$ cat config.mk
export PLATFORM = asap7
export DESIGN_NAME = uart_rx_ctrl
export DESIGN_NICKNAME = d
export VERILOG_FILES = /design/src/rtl/uart_pkg.sv /design/src/rtl/uart_rx_fifo.sv /design/src/rtl/uart_rx_ctrl.sv
export SDC_FILE = /design/constraint.sdc
export NUM_CORES = 1
export LEC_CHECK = 0
export BUFFER_PORTS_ARGS = -buffer_cell BUFx2_ASAP7_75t_R
export CORE_MARGIN = 1
export CORE_UTILIZATION = 54
export CORNER = WC
export CTS_CLUSTER_SIZE = 8
export DETAILED_ROUTE_END_ITERATION = 10
export PLACE_DENSITY = 0.78
export SLEW_MARGIN = 20
export SYNTH_ARGS = -nofsm -noshare
export SYNTH_HDL_FRONTEND = slang
export SYNTH_SLANG_ARGS = --single-unit
$ cat constraint.sdc
# times in ps, capacitances in fF
create_clock -name CLK -period 410 [get_ports CLK]
set_input_delay 20.5 -clock CLK [delete_from_list [all_inputs] [get_ports CLK]]
set_output_delay 20.5 -clock CLK [all_outputs]
set_load 3 [all_outputs]
$ cat src/rtl/uart_pkg.sv
// Shared types and constants for the oversampling UART receive controller.
// Contents: FSM state enum, frame geometry (start/data/stop bit positions inside
// the receiver shift register) and the default inter-capture gap limit.
package uart_pkg;

  localparam int unsigned FRAME_BITS      = 10;  // start + 8 data + stop
  localparam int unsigned DATA_W          = 8;
  localparam int unsigned START_IDX       = 1;
  localparam int unsigned STOP_IDX        = 10;
  localparam int unsigned GAP_MAX_DEFAULT = 7;   // nominal capture spacing is 5

  typedef enum logic [1:0] {
    StIdle,
    StRecv,
    StEval
  } state_e;

endpackage

$ cat src/rtl/uart_rx_fifo.sv
// DEPTH x DATA_W synchronous FIFO holding received bytes.
// Ports:
//   clk, rst_n  - clock, asynchronous active-low reset
//   push, wdata - write request and byte; accepted when not full or when popping
//   pop         - read request; ignored when empty
//   rdata       - head-of-FIFO byte (combinational from the read pointer)
//   full, empty - occupancy flags
// Pointers carry one extra wrap bit so full and empty are distinguishable.
module uart_rx_fifo
  import uart_pkg::*;
#(
  parameter int unsigned DEPTH = 4
) (
  input  logic              clk,
  input  logic              rst_n,
  input  logic              push,
  input  logic [DATA_W-1:0] wdata,
  input  logic              pop,
  output logic [DATA_W-1:0] rdata,
  output logic              full,
  output logic              empty
);

  localparam int unsigned AW = $clog2(DEPTH);

  logic [DATA_W-1:0] mem_q [DEPTH];
  logic [AW:0]       wr_ptr_q, rd_ptr_q;
  logic              do_push, do_pop;

  assign empty = (wr_ptr_q == rd_ptr_q);
  assign full  = (wr_ptr_q[AW] != rd_ptr_q[AW]) && (wr_ptr_q[AW-1:0] == rd_ptr_q[AW-1:0]);
  assign rdata = mem_q[rd_ptr_q[AW-1:0]];

  // A pop frees the head slot in the same cycle, so a push into a full FIFO is fine.
  assign do_pop  = pop & ~empty;
  assign do_push = push & (~full | do_pop);

  always_ff @(posedge clk or negedge rst_n) begin
    if (!rst_n) begin
      wr_ptr_q <= '0;
      rd_ptr_q <= '0;
      for (int i = 0; i < int'(DEPTH); i++) begin
        mem_q[i] <= '0;
      end
    end else begin
      if (do_push) begin
        mem_q[wr_ptr_q[AW-1:0]] <= wdata;
        wr_ptr_q                <= wr_ptr_q + 1'b1;
      end
      if (do_pop) begin
        rd_ptr_q <= rd_ptr_q + 1'b1;
      end
    end
  end

endmodule

$ cat src/rtl/uart_rx_ctrl.sv
// Sequencer for the 2.5 MHz oversampling UART receiver: counts capture strobes,
// frames 10-bit characters, checks start/stop bits, buffers good bytes in a FIFO
// and flags framing errors, aborted frames and overruns.
// Ports:
//   CLK, RST_N  - clock, asynchronous active-low reset
//   CATCH       - receiver capture strobe (one cycle per bit)
//   SAMPLE      - receiver shift register, [1]=start, [9:2]=data, [10]=stop
//   DATA, VALID - head-of-FIFO byte and non-empty flag
//   READY       - consumer accepts DATA on VALID&READY
//   FERR, OVR   - sticky framing/abort error and overrun flags
//   CLR         - synchronous clear of FERR/OVR (and counters)
//   BUSY        - frame in progress
// Build option ERR_CNT_EN adds saturating 8-bit FERR_CNT/OVR_CNT event counters.
module uart_rx_ctrl
  import uart_pkg::*;
#(
  parameter int unsigned DEPTH   = 4,
  parameter int unsigned GAP_MAX = GAP_MAX_DEFAULT
) (
  input  logic              CLK,
  input  logic              RST_N,
  input  logic              CATCH,
  input  logic [10:1]       SAMPLE,
  output logic [DATA_W-1:0] DATA,
  output logic              VALID,
  input  logic              READY,
  output logic              FERR,
  output logic              OVR,
  input  logic              CLR,
  output logic              BUSY
`ifdef ERR_CNT_EN
  ,
  output logic [7:0]        FERR_CNT,
  output logic [7:0]        OVR_CNT
`endif
);

  localparam int unsigned BitW = $clog2(FRAME_BITS + 1);
  localparam int unsigned GapW = $clog2(GAP_MAX + 1);
  localparam logic [BitW-1:0] BitLast = BitW'(FRAME_BITS - 1);
  localparam logic [GapW-1:0] GapLast = GapW'(GAP_MAX - 1);
  localparam logic [BitW-1:0] BitOne  = BitW'(1);
  localparam logic [GapW-1:0] GapOne  = GapW'(1);

  state_e          state_q, state_d;
  logic [BitW-1:0] bit_cnt_q, bit_cnt_d;
  logic [GapW-1:0] gap_cnt_q, gap_cnt_d;
  logic            catch_q;
  logic            ferr_q, ferr_d, ovr_q, ovr_d;
  logic            ferr_set, ovr_set, push, pop, full, empty;

  uart_rx_fifo #(
    .DEPTH (DEPTH)
  ) u_fifo (
    .clk   (CLK),
    .rst_n (RST_N),
    .push  (push),
    .wdata (SAMPLE[9:2]),
    .pop   (pop),
    .rdata (DATA),
    .full  (full),
    .empty (empty)
  );

  assign VALID = ~empty;
  assign pop   = READY & ~empty;
  assign BUSY  = (state_q != StIdle);
  assign FERR  = ferr_q;
  assign OVR   = ovr_q;

  always_comb begin
    state_d   = state_q;
    bit_cnt_d = bit_cnt_q;
    gap_cnt_d = gap_cnt_q;
    ferr_set  = 1'b0;
    ovr_set   = 1'b0;
    push      = 1'b0;
    unique case (state_q)
      StIdle: begin
        if (catch_q) begin
          state_d   = StRecv;
          bit_cnt_d = BitOne;
          gap_cnt_d = '0;
        end
      end
      StRecv: begin
        if (catch_q) begin
          bit_cnt_d = bit_cnt_q + BitOne;
          gap_cnt_d = '0;
          if (bit_cnt_q == BitLast) begin
            state_d = StEval;
          end
        end else if (gap_cnt_q == GapLast) begin
          // Receiver stalled mid-frame: abort and report as a framing error.
          ferr_set  = 1'b1;
          state_d   = StIdle;
          bit_cnt_d = '0;
          gap_cnt_d = '0;
        end else begin
          gap_cnt_d = gap_cnt_q + GapOne;
        end
      end
      StEval: begin
        state_d   = StIdle;
        bit_cnt_d = '0;
        gap_cnt_d = '0;
        if (!SAMPLE[START_IDX] && SAMPLE[STOP_IDX]) begin
          // A same-cycle pop makes room, so only a full FIFO without pop overruns.
          if (full && !pop) begin
            ovr_set = 1'b1;
          end else begin
            push = 1'b1;
          end
        end else begin
          ferr_set = 1'b1;
        end
      end
      default: state_d = StIdle;
    endcase
  end

  // Set events win over a same-cycle clear.
  always_comb begin
    ferr_d = ferr_set | (ferr_q & ~CLR);
    ovr_d  = ovr_set  | (ovr_q  & ~CLR);
  end

  always_ff @(posedge CLK or negedge RST_N) begin
    if (!RST_N) begin
      state_q   <= StIdle;
      bit_cnt_q <= '0;
      gap_cnt_q <= '0;
      catch_q   <= 1'b0;
      ferr_q    <= 1'b0;
      ovr_q     <= 1'b0;
    end else begin
      state_q   <= state_d;
      bit_cnt_q <= bit_cnt_d;
      gap_cnt_q <= gap_cnt_d;
      catch_q   <= CATCH;
      ferr_q    <= ferr_d;
      ovr_q     <= ovr_d;
    end
  end

`ifdef ERR_CNT_EN
  logic [7:0] ferr_cnt_q, ferr_cnt_d, ovr_cnt_q, ovr_cnt_d;

  always_comb begin
    ferr_cnt_d = CLR ? 8'd0 : ferr_cnt_q;
    ovr_cnt_d  = CLR ? 8'd0 : ovr_cnt_q;
    if (ferr_set && ferr_cnt_d != 8'hFF) begin
      ferr_cnt_d = ferr_cnt_d + 8'd1;
    end
    if (ovr_set && ovr_cnt_d != 8'hFF) begin
      ovr_cnt_d = ovr_cnt_d + 8'd1;
    end
  end

  always_ff @(posedge CLK or negedge RST_N) begin
    if (!RST_N) begin
      ferr_cnt_q <= '0;
      ovr_cnt_q  <= '0;
    end else begin
      ferr_cnt_q <= ferr_cnt_d;
      ovr_cnt_q  <= ovr_cnt_d;
    end
  end

  assign FERR_CNT = ferr_cnt_q;
  assign OVR_CNT  = ovr_cnt_q;
`endif

endmodule

### Word level (Yosys, flattened, before mapping)

Index checks and enable logic that the tools add are counted.
Widths: inputs -> output; s select.

* mux-type cells: 29
* order comparisons: 3
* add/subtract/negate cells: 4
* bitwise gates (word level): 13
* eq/ne operators: 10
* reductions and logical operators: 12

Operators by type and width (count)
* $bwmux 32: 1
* $mux 8: 3
* $bmux 8 s2: 1
* $demux 8 s2: 1
* $mux 4: 3
* $pmux 4 s3: 1
* $add 3x1->3 const B: 3
* $mux 1: 9
* $mux 3: 3
* $pmux 3 s3: 1
* $mux 2: 4
* $ge 3x3->1 const B: 2
* $ne 3x3->1 const B: 2
* $not 2->3: 2
* $reduce_and 3->1: 2
* $and 1x1->1: 5
* $add 4x1->4 const B: 1
* $eq 4x4->1 const B: 1
* $logic_and 1x1->1: 4
* $pmux 2 s2: 1
* $eq 3x3->1: 1
* $eq 3x3->1 const B: 1
* $lt 3x1->1 const B: 1
* $not 1->1: 3
* other kinds (12): 15

* register bits after elaboration: 50
* word-level logic and storage cells: 83
* bits of input ports: 15
* output and inout bits: 12

### Longest topological paths before layout

Gate-level depths: netlist of the first run.

* depth in word-level cells: 9
* gate-level depth with buffers: 7

### By module

From an unflattened synthesis of the first run, not the netlist that was laid out.

* cell total of the unflattened synthesis: 319
* area, all modules: 42.763 um^2

Modules (own cells, without submodules)
* uart_rx_fifo: seq. area each 14.405 um^2, area an instance 31.230 um^2, times used 1, cells an instance 226
* uart_rx_ctrl: seq. area each 4.549 um^2, area an instance 11.533 um^2, times used 1, cells an instance 93

### Worst setup path before layout of the first run

OpenSTA, ideal clock, no wires.

* kind: reg-to-reg
* start point: register state_q[1]
* end point: register u_fifo.mem_q[10] (netlist bit)
* stages on the path, launching flop included: 5
* clock period less this slack: 406.3 ps
* arrival: 372.2 ps
* library setup time: 34.1 ps
* path slack: 3.7 ps
* path through: DFFASRHQNx1 INVx1 AND4x1 AND4x2 OA21x2

* cells in the longest elaborated chain, start to end: 3

RTL lines
* start, declared: RTL line uart_rx_ctrl.sv:45 `state_e state_q, state_d;`
* start signal, assigned: RTL line uart_rx_ctrl.sv:130 `state_q <= StIdle;`
* start signal, assigned: RTL line uart_rx_ctrl.sv:137 `state_q <= state_d;`
* $eq 2x2->1: RTL line uart_rx_ctrl.sv:78 `unique case (state_q)`
* $mux 1: RTL line uart_rx_ctrl.sv:78
* $and 1x1->1: RTL line uart_rx_fifo.sv:36 `assign do_push = push & (~full | do_pop);`
* end signal, assigned by index: RTL line uart_rx_fifo.sv:47 `mem_q[wr_ptr_q[AW-1:0]] <= wdata;`
* end, declared: RTL line uart_rx_fifo.sv:26 `logic [DATA_W-1:0] mem_q [DEPTH];`

Every way passes these cells.
A chain may end at the register's enable or synchronous reset.

### Worst setup path in the final report of the first run

* start point: register u_fifo.rd_ptr_q[0]
* end point: register u_fifo.mem_q[20] (netlist bit)

* cells in the longest elaborated chain, start to end: 9
* elaborated cells between the ends (all ways): 14

RTL lines
* start, declared: RTL line uart_rx_fifo.sv:27 `logic [AW:0] wr_ptr_q, rd_ptr_q;`
* start signal, assigned: RTL line uart_rx_fifo.sv:51 `rd_ptr_q <= rd_ptr_q + 1'b1;`
* $eq 3x3->1: RTL line uart_rx_fifo.sv:30 `assign empty = (wr_ptr_q == rd_ptr_q);`
* $not 1->1: RTL line uart_rx_fifo.sv:35, uart_rx_ctrl.sv:66
* $and 1x1->1: RTL line uart_rx_ctrl.sv:66 `assign pop = READY & ~empty;`
* $logic_not 1->1: RTL line uart_rx_ctrl.sv:109 `if (full && !pop) begin`
* $logic_and 1x1->1: RTL line uart_rx_ctrl.sv:109
* $mux 1: RTL line uart_rx_ctrl.sv:109
* $mux 1: RTL line uart_rx_ctrl.sv:107 `if (!SAMPLE[START_IDX] && SAMPLE[STOP_IDX]) begin`
* $mux 1: RTL line uart_rx_ctrl.sv:78
* $and 1x1->1 *: RTL line uart_rx_fifo.sv:36

Mark *: on every way between the ends. The rest lies on a longest branch, timed or not.

==> results.sh, run 1 <==
export IMPL_outcome="complete, but fails checks"
export IMPL_violations_in_the_final_reports="setup timing"
export IMPL_dr_first_iter_drc_count=76
export IMPL_wire_length_of_the_first_global_routing_pass_um=1370
export IMPL_finalHoldViolCount=0
export IMPL_routed_via_density=6.74
export IMPL_clock_fmax_mhz=2360
export IMPL_crit_required_ps=491
export IMPL_worstPathArrival_ps=505
export IMPL_synthTopCellsByArea="DFFASRHQNx1_ASAP7_75t_R (45%), AO21x1_ASAP7_75t_R (7.3%), INVx1_ASAP7_75t_R (5.3%)"
export IMPL_htree_levels=2
export IMPL_post_synth_top_count_cell="INVx1_ASAP7_75t_R"
export IMPL_async_flop_share=1.00
export IMPL_maxCapViolations=0
export IMPL_core_area_sq_um=75.6
export IMPL_synthesis_instances=301
export IMPL_gr_usage_all_layers=0.0922
export IMPL_slowest_stage="DFFASRHQNx1_ASAP7_75t_R"
export IMPL_row_count=32
export IMPL_final_setup_violation_count=28
export IMPL_io_buffer_count=26
export IMPL_yosys_cell_types_count=34
export IMPL_clkTransAtPathRegs_ps=66
export IMPL_sum_of_routed_wire_length_over_all_layers_um=834
export IMPL_synthToLayoutAreaGrowth_pct=24.5
export IMPL_antenna_cells_inserted=0
export IMPL_sequential_share_of_the_synthesized_area=0.454
export IMPL_slew_viols_final=0
export IMPL_detailed_place_hpwl_um=575
export IMPL_holdWs_ps=7.29
export IMPL_power_per_cell_area_nw_per_um2=7030
export IMPL_grt_setup_unrepaired="yes"
export IMPL_clock_skew_final_ps=9.48
export IMPL_place_detailed_instances=443
export IMPL_layout_setup_ws_ps=-14.2
export IMPL_wire_per_inst_um=1.72
export IMPL_synth_avg_cell_area_sq_um=0.139
export IMPL_cp_max_fo=14
export IMPL_die_area_sq_um=116
export IMPL_cp_end_kind="register"
export IMPL_clock_tree_from_tritoncts="done"
export IMPL_min_path_type="input port to register"
export IMPL_net_switching_power_w=0.000150
export IMPL_synth_area_leader_cell="DFFASRHQNx1_ASAP7_75t_R"
export IMPL_detail_route_antenna_nets=0
export IMPL_first_pass_iters=4
export IMPL_vias=3270
export IMPL_tightestPinTransition_ps=163
export IMPL_path_class="register to register"
export IMPL_crit_path_cell_trace="BUFx2 > XOR2x1 > OR4x2 > BUFx6f > AND4x1 > AO21x2"
export IMPL_non_filler_cells_final=485
export IMPL_placement_cell_area_sq_um=47.5
export IMPL_total_power_w=0.000365
export IMPL_setup_worst_path_start_class="register"
export IMPL_p_int_w=0.000215
export IMPL_congestion_overflow_gr=0
export IMPL_starting_density=0.552
export IMPL_ff2ff_setup_slack_ps=-14
export IMPL_dr_wl_m3_um=435
export IMPL_switching_share=0.411
export IMPL_final_cell_area_sq_um=51.9
export IMPL_die_width_um=10.8
export IMPL_m2Wirelength_um=283
export IMPL_grt_pass1_vias=2948
export IMPL_later_pin_clock_latency_in_the_skew_report_ps=84
export IMPL_crit_buf_inv=2
export IMPL_number_of_register_bits_inferred_by_synthesis=50
export IMPL_cts_max_path_buffers=2
export IMPL_synth_top_flop_cell="DFFASRHQNx1_ASAP7_75t_R"
export IMPL_globalplace_congestion=0.558
export IMPL_final_layout_size_suffix_gt1_frac=0.354
export IMPL_vertical_die_dimension_um=10.8
export IMPL_p_leak_nw=576
export IMPL_cts_sinks=50
export IMPL_max_vdd_ir_drop_mv=2.84
export IMPL_largest_net_degree_at_the_start_of_global_routing=28
export IMPL_layout_worst_path_cycle_share=1.03
export IMPL_m4_length_um=95
export IMPL_nNetsFinal=435
export IMPL_timing_final_crit_period_ps=424
export IMPL_cts_root_buffer="BUFx2_ASAP7_75t_R"
export IMPL_cp_top_family="simple AND/OR/NAND/NOR gates"
export IMPL_max_stage_delay_ps=112
export IMPL_ys_warn_count=1
export IMPL_syn_cell_area_sq_um=41.7
export IMPL_p_comb_frac=0.582
export IMPL_worst_slew_margin_rel=0.491
export IMPL_io_pins=27
export IMPL_power_sequential_fraction=0.288
export IMPL_synthDominantCellAreaShare=0.454
export IMPL_post_synth_most_frequent_cells="INVx1_ASAP7_75t_R (51), DFFASRHQNx1_ASAP7_75t_R (50), AO21x1_ASAP7_75t_R (35), NOR2x1_ASAP7_75t_R (16)"
export IMPL_relative_contribution_of_the_clock_network_to_total_power=0.130
export IMPL_post_detailed_route_drc_marker_count=0
export IMPL_number_of_clock_buffers_inserted_by_tritoncts=5
## final timing paths
| check | start | end | cells past startpoint |
|---|---|---|---|
| worst max-delay path | u_fifo.rd_ptr_q[0]$_DFFE_PN0P_ | u_fifo.mem_q[20]$_DFFE_PN0P_ | 6 |
| worst min register to register | OVR$_DFF_PN0_ | OVR$_DFF_PN0_ | 1 |
| worst max register to register | u_fifo.rd_ptr_q[0]$_DFFE_PN0P_ | u_fifo.mem_q[20]$_DFFE_PN0P_ | 6 |
| worst min-delay path | SAMPLE[8] | u_fifo.mem_q[6]$_DFFE_PN0P_ | 4 |
| min in group asynchronous | RST_N | u_fifo.mem_q[7]$_DFFE_PN0P_ | 5 |
| max in group asynchronous | RST_N | gap_cnt_q[1]$_DFFE_PN0P_ | 5 |
## per-layer routing
metal	global-route usage	share of wire
M7	0	0
M6	0	0
M5	0.0204	0.023
M4	0.0200	0.11
M3	0.192	0.52
M2	0.217	0.34
## cell type report
type,count,area (sq um)
Sequential cell,50,19.0
Multi-Input combinational cell,181,18.9
Inverter,51,2.25
Tie cell,50,2.19
Timing Repair Buffer,81,7.22
Clock inverter,1,0.0729
Fill cell,392,23.7
Clock buffer,7,0.510
Tap cell,64,1.87
## kinds of logic after synthesis
logic type,after synthesis,share of synthesized area
simple gates,88,0.209
other cells,1,0.00105
xor+xnor,9,0.0364
flops,50,0.454
compound gates,83,0.200
buf+inv,70,0.0993
## worst register-to-register path: stages (launching register included)
cell and delay, ps:
DFFASRHQNx1_ASAP7_75t_R 112, BUFx2_ASAP7_75t_R 43, XOR2x1_ASAP7_75t_R 40, OR4x2_ASAP7_75t_R 105, BUFx6f_ASAP7_75t_R 51, AND4x1_ASAP7_75t_R 33
AO21x2_ASAP7_75t_R 38
## metrics by stage
| stage | worst slack [ps] | utilization | TNS [ps] |
|---|---|---|---|
| after floorplan | 3.67 | - | 0 |
| after global placement | 8.13 | 0.628 | 0 |
| after detailed placement | 5.55 | 0.628 | 0 |
| after CTS | -8.71 | 0.680 | -112 |
| after global routing | -23.5 | 0.687 | -538 |
| final | -14.2 | 0.687 | -235 |
## sequential cells by signal, summed over array words and instances, names as in the netlist
name             flops
state_q              2
OVR                  1
gap_cnt_q            3
u_fifo.rd_ptr_q      3
catch_q              1
FERR                 1
u_fifo.mem_q        32
u_fifo.wr_ptr_q      3
bit_cnt_q            4
## power by group through the flow
stage	logic (W)	clock network, W	registers (W)
after global placement	0.000166	0	0.000107
after floorplan	0.000147	0	0.000106
after global routing	0.000222	0.0000511	0.000106
after detailed placement	0.000168	0	0.000108
after CTS	0.000206	0.0000489	0.000105
final	0.000213	0.0000474	0.000105
## cells in the final DEF, fill, tap and decap left out, types with 12 or more instances in the layout
| cell | count |
|---|---|
| AND3x1_ASAP7_75t_R | 12 |
| AO21x1_ASAP7_75t_R | 35 |
| AO21x2_ASAP7_75t_R | 14 |
| BUFx2_ASAP7_75t_R | 66 |
| DFFASRHQNx1_ASAP7_75t_R | 50 |
| INVx1_ASAP7_75t_R | 50 |
| NOR2x1_ASAP7_75t_R | 16 |
| OA21x2_ASAP7_75t_R | 14 |
| TIEHIx1_ASAP7_75t_R | 50 |
## timing repair
| item | 4_1_cts | 5_1_grt |
|---|---|---|
| gates cloned | 3 | 0 |
| setup endpoints to repair | 14 | 43 |
| pin swaps | 3 | 4 |
| hold endpoints to repair | 52 | 12 |
| setup buffers | 7 | 1 |
| hold buffers | 21 | 2 |
| resized for setup | 32 | 11 |
Power figures use the tool's default switching activity.
==> run 2, diff against run 1 <==
SYNTH_HIERARCHICAL = 1   (was default)
SYNTH_MINIMUM_KEEP_SIZE = 0   (was default)
==> run 2 against run 1 <==
  * The flow still finishes with violations (setup timing)
  * Clock skew shrank 0.088 ps
  * Via count decreased by 2.0%
  * Non-clock buffer count is 11 higher
  * Cell count is 4.7% higher
  * Core utilization increased by 1.4 points
  * Synthesized cell count up 6.0%
  * Worst setup slack got worse by 100 ps
  * Critical path depth rose by 5
  * Global-route usage fell by 0.79 points
  * Sequential power is essentially flat
  * Sequential share of layout area fell by 1.2 points
  * Critical endpoint is now u_fifo/mem_q[1]$_DFFE_PN0P_
  * Largest power group unchanged
  * Highest routed layer unchanged
==> results.sh, run 2 <==
export IMPL_synth_top_flop_cell="DFFASRHQNx1_ASAP7_75t_R"
export IMPL_gr_usage_all_layers=0.0843
export IMPL_synthDominantCellAreaShare=0.443
export IMPL_slew_viols_final=0
export IMPL_clkTransAtPathRegs_ps=72
export IMPL_outcome="complete, but fails checks"
export IMPL_grt_setup_unrepaired="yes"
export IMPL_synthesis_instances=319
export IMPL_largest_net_degree_at_the_start_of_global_routing=35
export IMPL_post_detailed_route_drc_marker_count=0
export IMPL_synthTopCellsByArea="DFFASRHQNx1_ASAP7_75t_R (44%), AND3x1_ASAP7_75t_R (7.6%), AO21x1_ASAP7_75t_R (5.5%)"
export IMPL_worst_slew_margin_rel=0.496
export IMPL_synthToLayoutAreaGrowth_pct=25.4
export IMPL_violations_in_the_final_reports="setup timing"
export IMPL_io_pins=27
export IMPL_final_layout_size_suffix_gt1_frac=0.385
export IMPL_starting_density=0.559
export IMPL_die_area_sq_um=119
export IMPL_finalHoldViolCount=0
export IMPL_power_per_cell_area_nw_per_um2=6880
export IMPL_number_of_register_bits_inferred_by_synthesis=50
export IMPL_final_cell_area_sq_um=53.6
export IMPL_wire_per_inst_um=1.61
export IMPL_clock_fmax_mhz=1910
export IMPL_clock_skew_final_ps=9.39
export IMPL_htree_levels=2
export IMPL_post_synth_most_frequent_cells="INVx1_ASAP7_75t_R (54), DFFASRHQNx1_ASAP7_75t_R (50), AND3x1_ASAP7_75t_R (37), AO21x1_ASAP7_75t_R (27), AO21x2_ASAP7_75t_R (19)"
export IMPL_detailed_place_hpwl_um=543
export IMPL_yosys_cell_types_count=36
export IMPL_cp_max_fo=8
export IMPL_layout_cells_most_common_list="BUFx2_ASAP7_75t_R (69), INVx1_ASAP7_75t_R (51), DFFASRHQNx1_ASAP7_75t_R (50), TIEHIx1_ASAP7_75t_R (50), AND3x1_ASAP7_75t_R (34)"
export IMPL_routed_via_density=6.31
export IMPL_tightestPinTransition_ps=161
export IMPL_cts_root_buffer="BUFx2_ASAP7_75t_R"
export IMPL_ys_warn_count=33
export IMPL_synth_avg_cell_area_sq_um=0.134
export IMPL_wire_length_of_the_first_global_routing_pass_um=1330
export IMPL_core_area_sq_um=76.5
export IMPL_p_leak_nw=616
export IMPL_async_flop_share=1.00
export IMPL_timing_final_crit_period_ps=525
export IMPL_crit_required_ps=497
export IMPL_multiInputGateArea_sq_um=19.0
export IMPL_synth_area_leader_cell="DFFASRHQNx1_ASAP7_75t_R"
export IMPL_grt_pass1_vias=2885
export IMPL_reg_largest_list="u_fifo/mem_q (32), bit_cnt_q (4)"
export IMPL_sequential_share_of_the_synthesized_area=0.443
export IMPL_dr_first_iter_drc_count=77
export IMPL_cts_max_path_buffers=2
export IMPL_vias=3205
export IMPL_non_filler_cells_final=508
export IMPL_layout_setup_ws_ps=-115
export IMPL_largest_register_ff_count=32
export IMPL_nNetsFinal=458
export IMPL_min_path_type="input port to register"
export IMPL_post_synth_top_count_cell="INVx1_ASAP7_75t_R"
export IMPL_first_pass_iters=4
export IMPL_area_of_all_sequential_standard_cells_sq_um=19.0
export IMPL_path_class="register to register"
export IMPL_layout_cells_most_common="BUFx2_ASAP7_75t_R"
export IMPL_worstPathArrival_ps=612
export IMPL_io_buffer_count=26
export IMPL_vertical_die_dimension_um=10.9
export IMPL_place_detailed_instances=462
export IMPL_clock_tree_from_tritoncts="done"
export IMPL_final_setup_violation_count=46
export IMPL_number_of_clock_buffers_inserted_by_tritoncts=5
export IMPL_registers_top_by_ff_count="u_fifo/mem_q"
export IMPL_globalplace_congestion=0.579
export IMPL_detail_route_antenna_nets=0
export IMPL_row_count=32
export IMPL_sum_of_routed_wire_length_over_all_layers_um=819
export IMPL_cts_sinks=50
export IMPL_nFillCells=381
export IMPL_max_vdd_ir_drop_mv=2.32
export IMPL_layout_worst_path_cycle_share=1.28
export IMPL_total_power_w=0.000369
export IMPL_antenna_cells_inserted=0
export IMPL_later_pin_clock_latency_in_the_skew_report_ps=86
export IMPL_cp_end_kind="register"
export IMPL_die_width_um=10.9
export IMPL_congestion_overflow_gr=0
export IMPL_syn_cell_area_sq_um=42.8
export IMPL_setup_worst_path_start_class="register"
export IMPL_placement_cell_area_sq_um=49.0
export IMPL_maxCapViolations=0
run 2: worst paths after layout:
kind / startpoint / endpoint / slack, ps / depth (start not counted)
max: u_fifo/rd_ptr_q[0]$_DFFE_PN0P_ / u_fifo/mem_q[1]$_DFFE_PN0P_ / -115 / 11
min: SAMPLE[4] / u_fifo/mem_q[26]$_DFFE_PN0P_ / 3 / 4
max reg2reg: u_fifo/rd_ptr_q[0]$_DFFE_PN0P_ / u_fifo/mem_q[1]$_DFFE_PN0P_ / -115 / 11
min reg2reg: OVR$_DFF_PN0_ / OVR$_DFF_PN0_ / 82 / 1
max in group asynchronous: RST_N / u_fifo/mem_q[4]$_DFFE_PN0P_ / 319 / 5
min in group asynchronous: RST_N / FERR$_DFF_PN0_ / 18 / 5
run 2: cell type report:
| cell class | count | share of cell area |
|---|---|---|
| inverter | 56 | 0.0481 |
| multi-input combinational | 188 | 0.355 |
| tie | 50 | 0.0408 |
| timing repair buffer | 92 | 0.150 |
| tap | 64 | 0.0348 |
| sequential | 50 | 0.354 |
| clock inverter | 2 | 0.00734 |
| clock buffer | 6 | 0.0101 |
run 2: what timing repair did:
item	in CTS	in global routing
hold buffers	23	10
gates cloned	0	1
pin swaps	35	5
resized for setup	30	5
hold endpoints to repair	59	13
endpoints found under the setup margin	46	48
setup buffers	5	1
run 2: through the flow:
stage               setup WS, ps  setup TNS (ps)  hold slack [ps]  utilization
global placement            -103           -3184             27.5        0.640
CTS                         -109           -3626            0.196        0.688
global route                -127           -4519            0.190        0.701
detailed placement          -112           -3354             27.5        0.640
floorplan                   -154           -4560            -7.75            -
finish                      -115           -3822             3.46        0.701
run 2: cell families (layout without fill, tap and decap cells):
logic type	Yosys count	count (layout)	synth area share
flops	50	50	0.443
compound gates	79	79	0.193
other cells	2	50	0.00205
simple gates	99	99	0.212
xor+xnor	10	10	0.0382
buf+inv	79	156	0.112
run 2: worst max-delay path, stage by stage, from the launching register on:
cell                     delay, ps
DFFASRHQNx1_ASAP7_75t_R        116
XOR2x2_ASAP7_75t_R              61
OR3x1_ASAP7_75t_R               30
INVx1_ASAP7_75t_R               17
INVx2_ASAP7_75t_R               14
AO21x1_ASAP7_75t_R              33
AND4x2_ASAP7_75t_R              67
INVx2_ASAP7_75t_R               18
OR3x1_ASAP7_75t_R               58
BUFx6f_ASAP7_75t_R              39
OR3x1_ASAP7_75t_R               45
OA21x2_ASAP7_75t_R              27
run 2: report_power, final:
group	leakage (nW)	internal (W)	switching, W	total (W)
Clock	11.0	0.0000189	0.0000372	0.0000561
Combinational	506	0.000107	0.000102	0.000209
Sequential	99.4	0.0000928	0.0000106	0.000103
run 2: layer usage:
| metal | wire length, um | share of wire | track usage | vias to the layer above |
|---|---|---|---|---|
| M2 | 302 | 0.37 | 0.203 | 1728 |
| M6 | 0 | 0 | 0 | 0 |
| M7 | 0 | 0 | 0 | - |
| M1 | - | - | - | 1248 |
| M5 | 20 | 0.024 | 0.0229 | 0 |
| M3 | 406 | 0.50 | 0.167 | 204 |
| M4 | 90 | 0.11 | 0.0187 | 25 |
==> run 3, diff against run 2 <==
CORE_UTILIZATION = 55   (was 54)
PLACE_DENSITY = 0.76   (was 0.78)
clock period = 640 ps   (was 410 ps; I/O delays follow)
==> run 3 against run 2 <==
  * The run now ends clean
  * Final area is 8.3% lower
  * Register-to-register slack better by 150 ps
  * Routed wire length shrank 4.2%
  * Die area decreased by 1.5%
  * Largest cell class is now flip-flops and latches
  * First-iteration DRC count down 21%
  * Core utilization fell by 5.0 points
  * Clock skew increased by 2.7 ps
  * Cell count shrank 7.3%
  * Highest routed layer unchanged
  * Non-clock buffer count decreased by 37
  * Critical path depth down 1
  * Count of clock-buffer cells in the layout is the same
==> results.sh, run 3 (synthesis gave the netlist of run 2 again) <==
export IMPL_die_width_um=10.8
export IMPL_cts_hold_repair_buffers=19
export IMPL_gr_usage_all_layers=0.0869
export IMPL_reg_largest_list="u_fifo/mem_q (32), bit_cnt_q (4)"
export IMPL_io_buffer_count=26
export IMPL_core_area_sq_um=75.6
export IMPL_grt_pass1_vias=2721
export IMPL_detail_route_antenna_nets=0
export IMPL_htree_levels=2
export IMPL_synthToLayoutAreaGrowth_pct=15.0
export IMPL_post_detailed_route_drc_marker_count=0
export IMPL_wire_per_inst_um=1.67
export IMPL_cp_max_fo=9
export IMPL_globalplace_congestion=0.563
export IMPL_layout_core_utilization=0.650
export IMPL_non_filler_cells_final=471
export IMPL_clock_tree_from_tritoncts="done"
export IMPL_layout_worst_path_cycle_share=0.953
export IMPL_starting_density=0.566
export IMPL_final_setup_violation_count=0
export IMPL_cts_max_path_buffers=2
export IMPL_setup_worst_path_start_class="register"
export IMPL_largest_register_ff_count=32
export IMPL_slew_viols_final=0
export IMPL_place_detailed_instances=444
export IMPL_cp_end_kind="register"
export IMPL_cts_root_buffer="BUFx2_ASAP7_75t_R"
export IMPL_dr_first_iter_drc_count=61
export IMPL_path_class="register to register"
export IMPL_maxCapViolations=0
export IMPL_worstPathArrival_ps=670
export IMPL_io_pins=27
export IMPL_crit_required_ps=701
export IMPL_startpoint_of_the_worst_register_to_register_path="u_fifo/wr_ptr_q[2]$_DFFE_PN0P_"
export IMPL_grt_setup_unrepaired="no"
export IMPL_routed_via_density=6.56
export IMPL_multiInputGateArea_sq_um=18.9
export IMPL_row_count=32
export IMPL_largest_net_degree_at_the_start_of_global_routing=33
export IMPL_wire_length_of_the_first_global_routing_pass_um=1280
export IMPL_layout_cells_most_common="BUFx2_ASAP7_75t_R"
export IMPL_first_pass_iters=4
export IMPL_p_leak_nw=508
export IMPL_congestion_overflow_gr=0
export IMPL_antenna_cells_inserted=0
export IMPL_later_pin_clock_latency_in_the_skew_report_ps=89
export IMPL_worst_slew_margin_rel=0.333
export IMPL_nNetsFinal=421
export IMPL_final_layout_size_suffix_gt1_frac=0.310
export IMPL_detailed_place_hpwl_um=547
export IMPL_die_area_sq_um=117
export IMPL_timing_final_crit_period_ps=610
export IMPL_registers_top_by_ff_count="u_fifo/mem_q"
export IMPL_setup_tns_final_ps=0
export IMPL_sum_of_routed_wire_length_over_all_layers_um=785
export IMPL_clkTransAtPathRegs_ps=80
export IMPL_cts_repair_resized=0
export IMPL_layout_cells_most_common_list="BUFx2_ASAP7_75t_R (60), INVx1_ASAP7_75t_R (54), DFFASRHQNx1_ASAP7_75t_R (50), TIEHIx1_ASAP7_75t_R (50), AND3x1_ASAP7_75t_R (37)"
export IMPL_cts_sinks=50
export IMPL_outcome="complete, no violations"
export IMPL_nFillCells=431
export IMPL_clock_fmax_mhz=1640
export IMPL_worst_setup_path_startpoint="u_fifo/wr_ptr_q[2]$_DFFE_PN0P_"
export IMPL_number_of_buffers_inserted_by_post_cts_setup_repair=0
export IMPL_vertical_die_dimension_um=10.8
export IMPL_min_path_type="input port to async pin"
export IMPL_finalHoldViolCount=0
export IMPL_area_of_all_sequential_standard_cells_sq_um=19.0
export IMPL_number_of_clock_buffers_inserted_by_tritoncts=5
export IMPL_power_per_cell_area_nw_per_um2=4270
export IMPL_clock_skew_final_ps=12.1
export IMPL_tightestPinTransition_ps=214
export IMPL_vias=3090
export IMPL_max_vdd_ir_drop_mv=1.59
==> run 3: cell count changes in the layout (fill, tap and decap cells not counted), moves of 2 or more <==
cell,delta
AND3x2_ASAP7_75t_R,-3
BUFx12f_ASAP7_75t_R,-2
INVx1_ASAP7_75t_R,+3
BUFx3_ASAP7_75t_R,-15
BUFx2_ASAP7_75t_R,-9
BUFx6f_ASAP7_75t_R,-9
AND3x1_ASAP7_75t_R,+3
INVx2_ASAP7_75t_R,-2
==> run 3: path summary, 6_finish.rpt <==
check | endpoint | slack (ps) | cells after the start
min in group CLK | FERR$_DFF_PN0_ | 6 | 5
hold / removal | u_fifo/rd_ptr_q[0]$_DFFE_PN0P_ | 1 | 3
setup / recovery | u_fifo/mem_q[0]$_DFFE_PN0P_ | 30 | 10
setup reg to reg | u_fifo/mem_q[0]$_DFFE_PN0P_ | 30 | 10
hold reg to reg | u_fifo/mem_q[31]$_DFFE_PN0P_ | 102 | 2
max in group asynchronous | bit_cnt_q[2]$_DFFE_PN0P_ | 552 | 3
==> run 3: cell type report <==
class | count | area share
Tie cell | 50 | 0.0445
Tap cell | 64 | 0.0380
Sequential cell | 50 | 0.386
Timing Repair Buffer | 55 | 0.0816
Multi-Input combinational cell | 188 | 0.385
Clock buffer | 6 | 0.0110
Inverter | 56 | 0.0504
Clock inverter | 2 | 0.00415
==> run 3: stage by stage <==
stage	power (W)	worst slack, ps	hold slack (ps)	instance area [sq um]
6_report	0.000210	30.4	1.16	49.2
4_1_cts	0.000210	31.7	1.44	49.2
5_1_grt	0.000218	9.64	0.760	49.2
3_5_place_dp	0.000173	47.6	38.9	47.0
3_3_place_gp	0.000172	53.6	38.9	47.0
2_1_floorplan	0.000164	43.1	3.75	44.9
==> run 3: critical path, stage by stage (launching register included) <==
cell and delay [ps]:
DFFASRHQNx1_ASAP7_75t_R 128, XOR2x2_ASAP7_75t_R 67, OR3x1_ASAP7_75t_R 39, INVx1_ASAP7_75t_R 18, INVx1_ASAP7_75t_R 21, AO21x1_ASAP7_75t_R 36
AND4x1_ASAP7_75t_R 66, INVx1_ASAP7_75t_R 24, OR3x1_ASAP7_75t_R 84, NOR2x2_ASAP7_75t_R 50, OA21x2_ASAP7_75t_R 44
==> run 3: where the power goes <==
part / switching, W / leakage (nW) / internal (W)
sequential: 0.00000894 / 99.4 / 0.0000594
clock: 0.0000245 / 11.6 / 0.0000122
combinational: 0.0000568 / 397 / 0.0000475
==> run 3: layer usage <==
metal | share of wire | up-vias | GRT usage | wire length, um
M7 | 0 | - | 0 | 0
M6 | 0 | 0 | 0 | 0
M5 | 0.029 | 0 | 0.0211 | 23
M4 | 0.12 | 20 | 0.0210 | 91
M3 | 0.47 | 190 | 0.165 | 372
M2 | 0.38 | 1704 | 0.219 | 297
M1 | - | 1176 | - | -
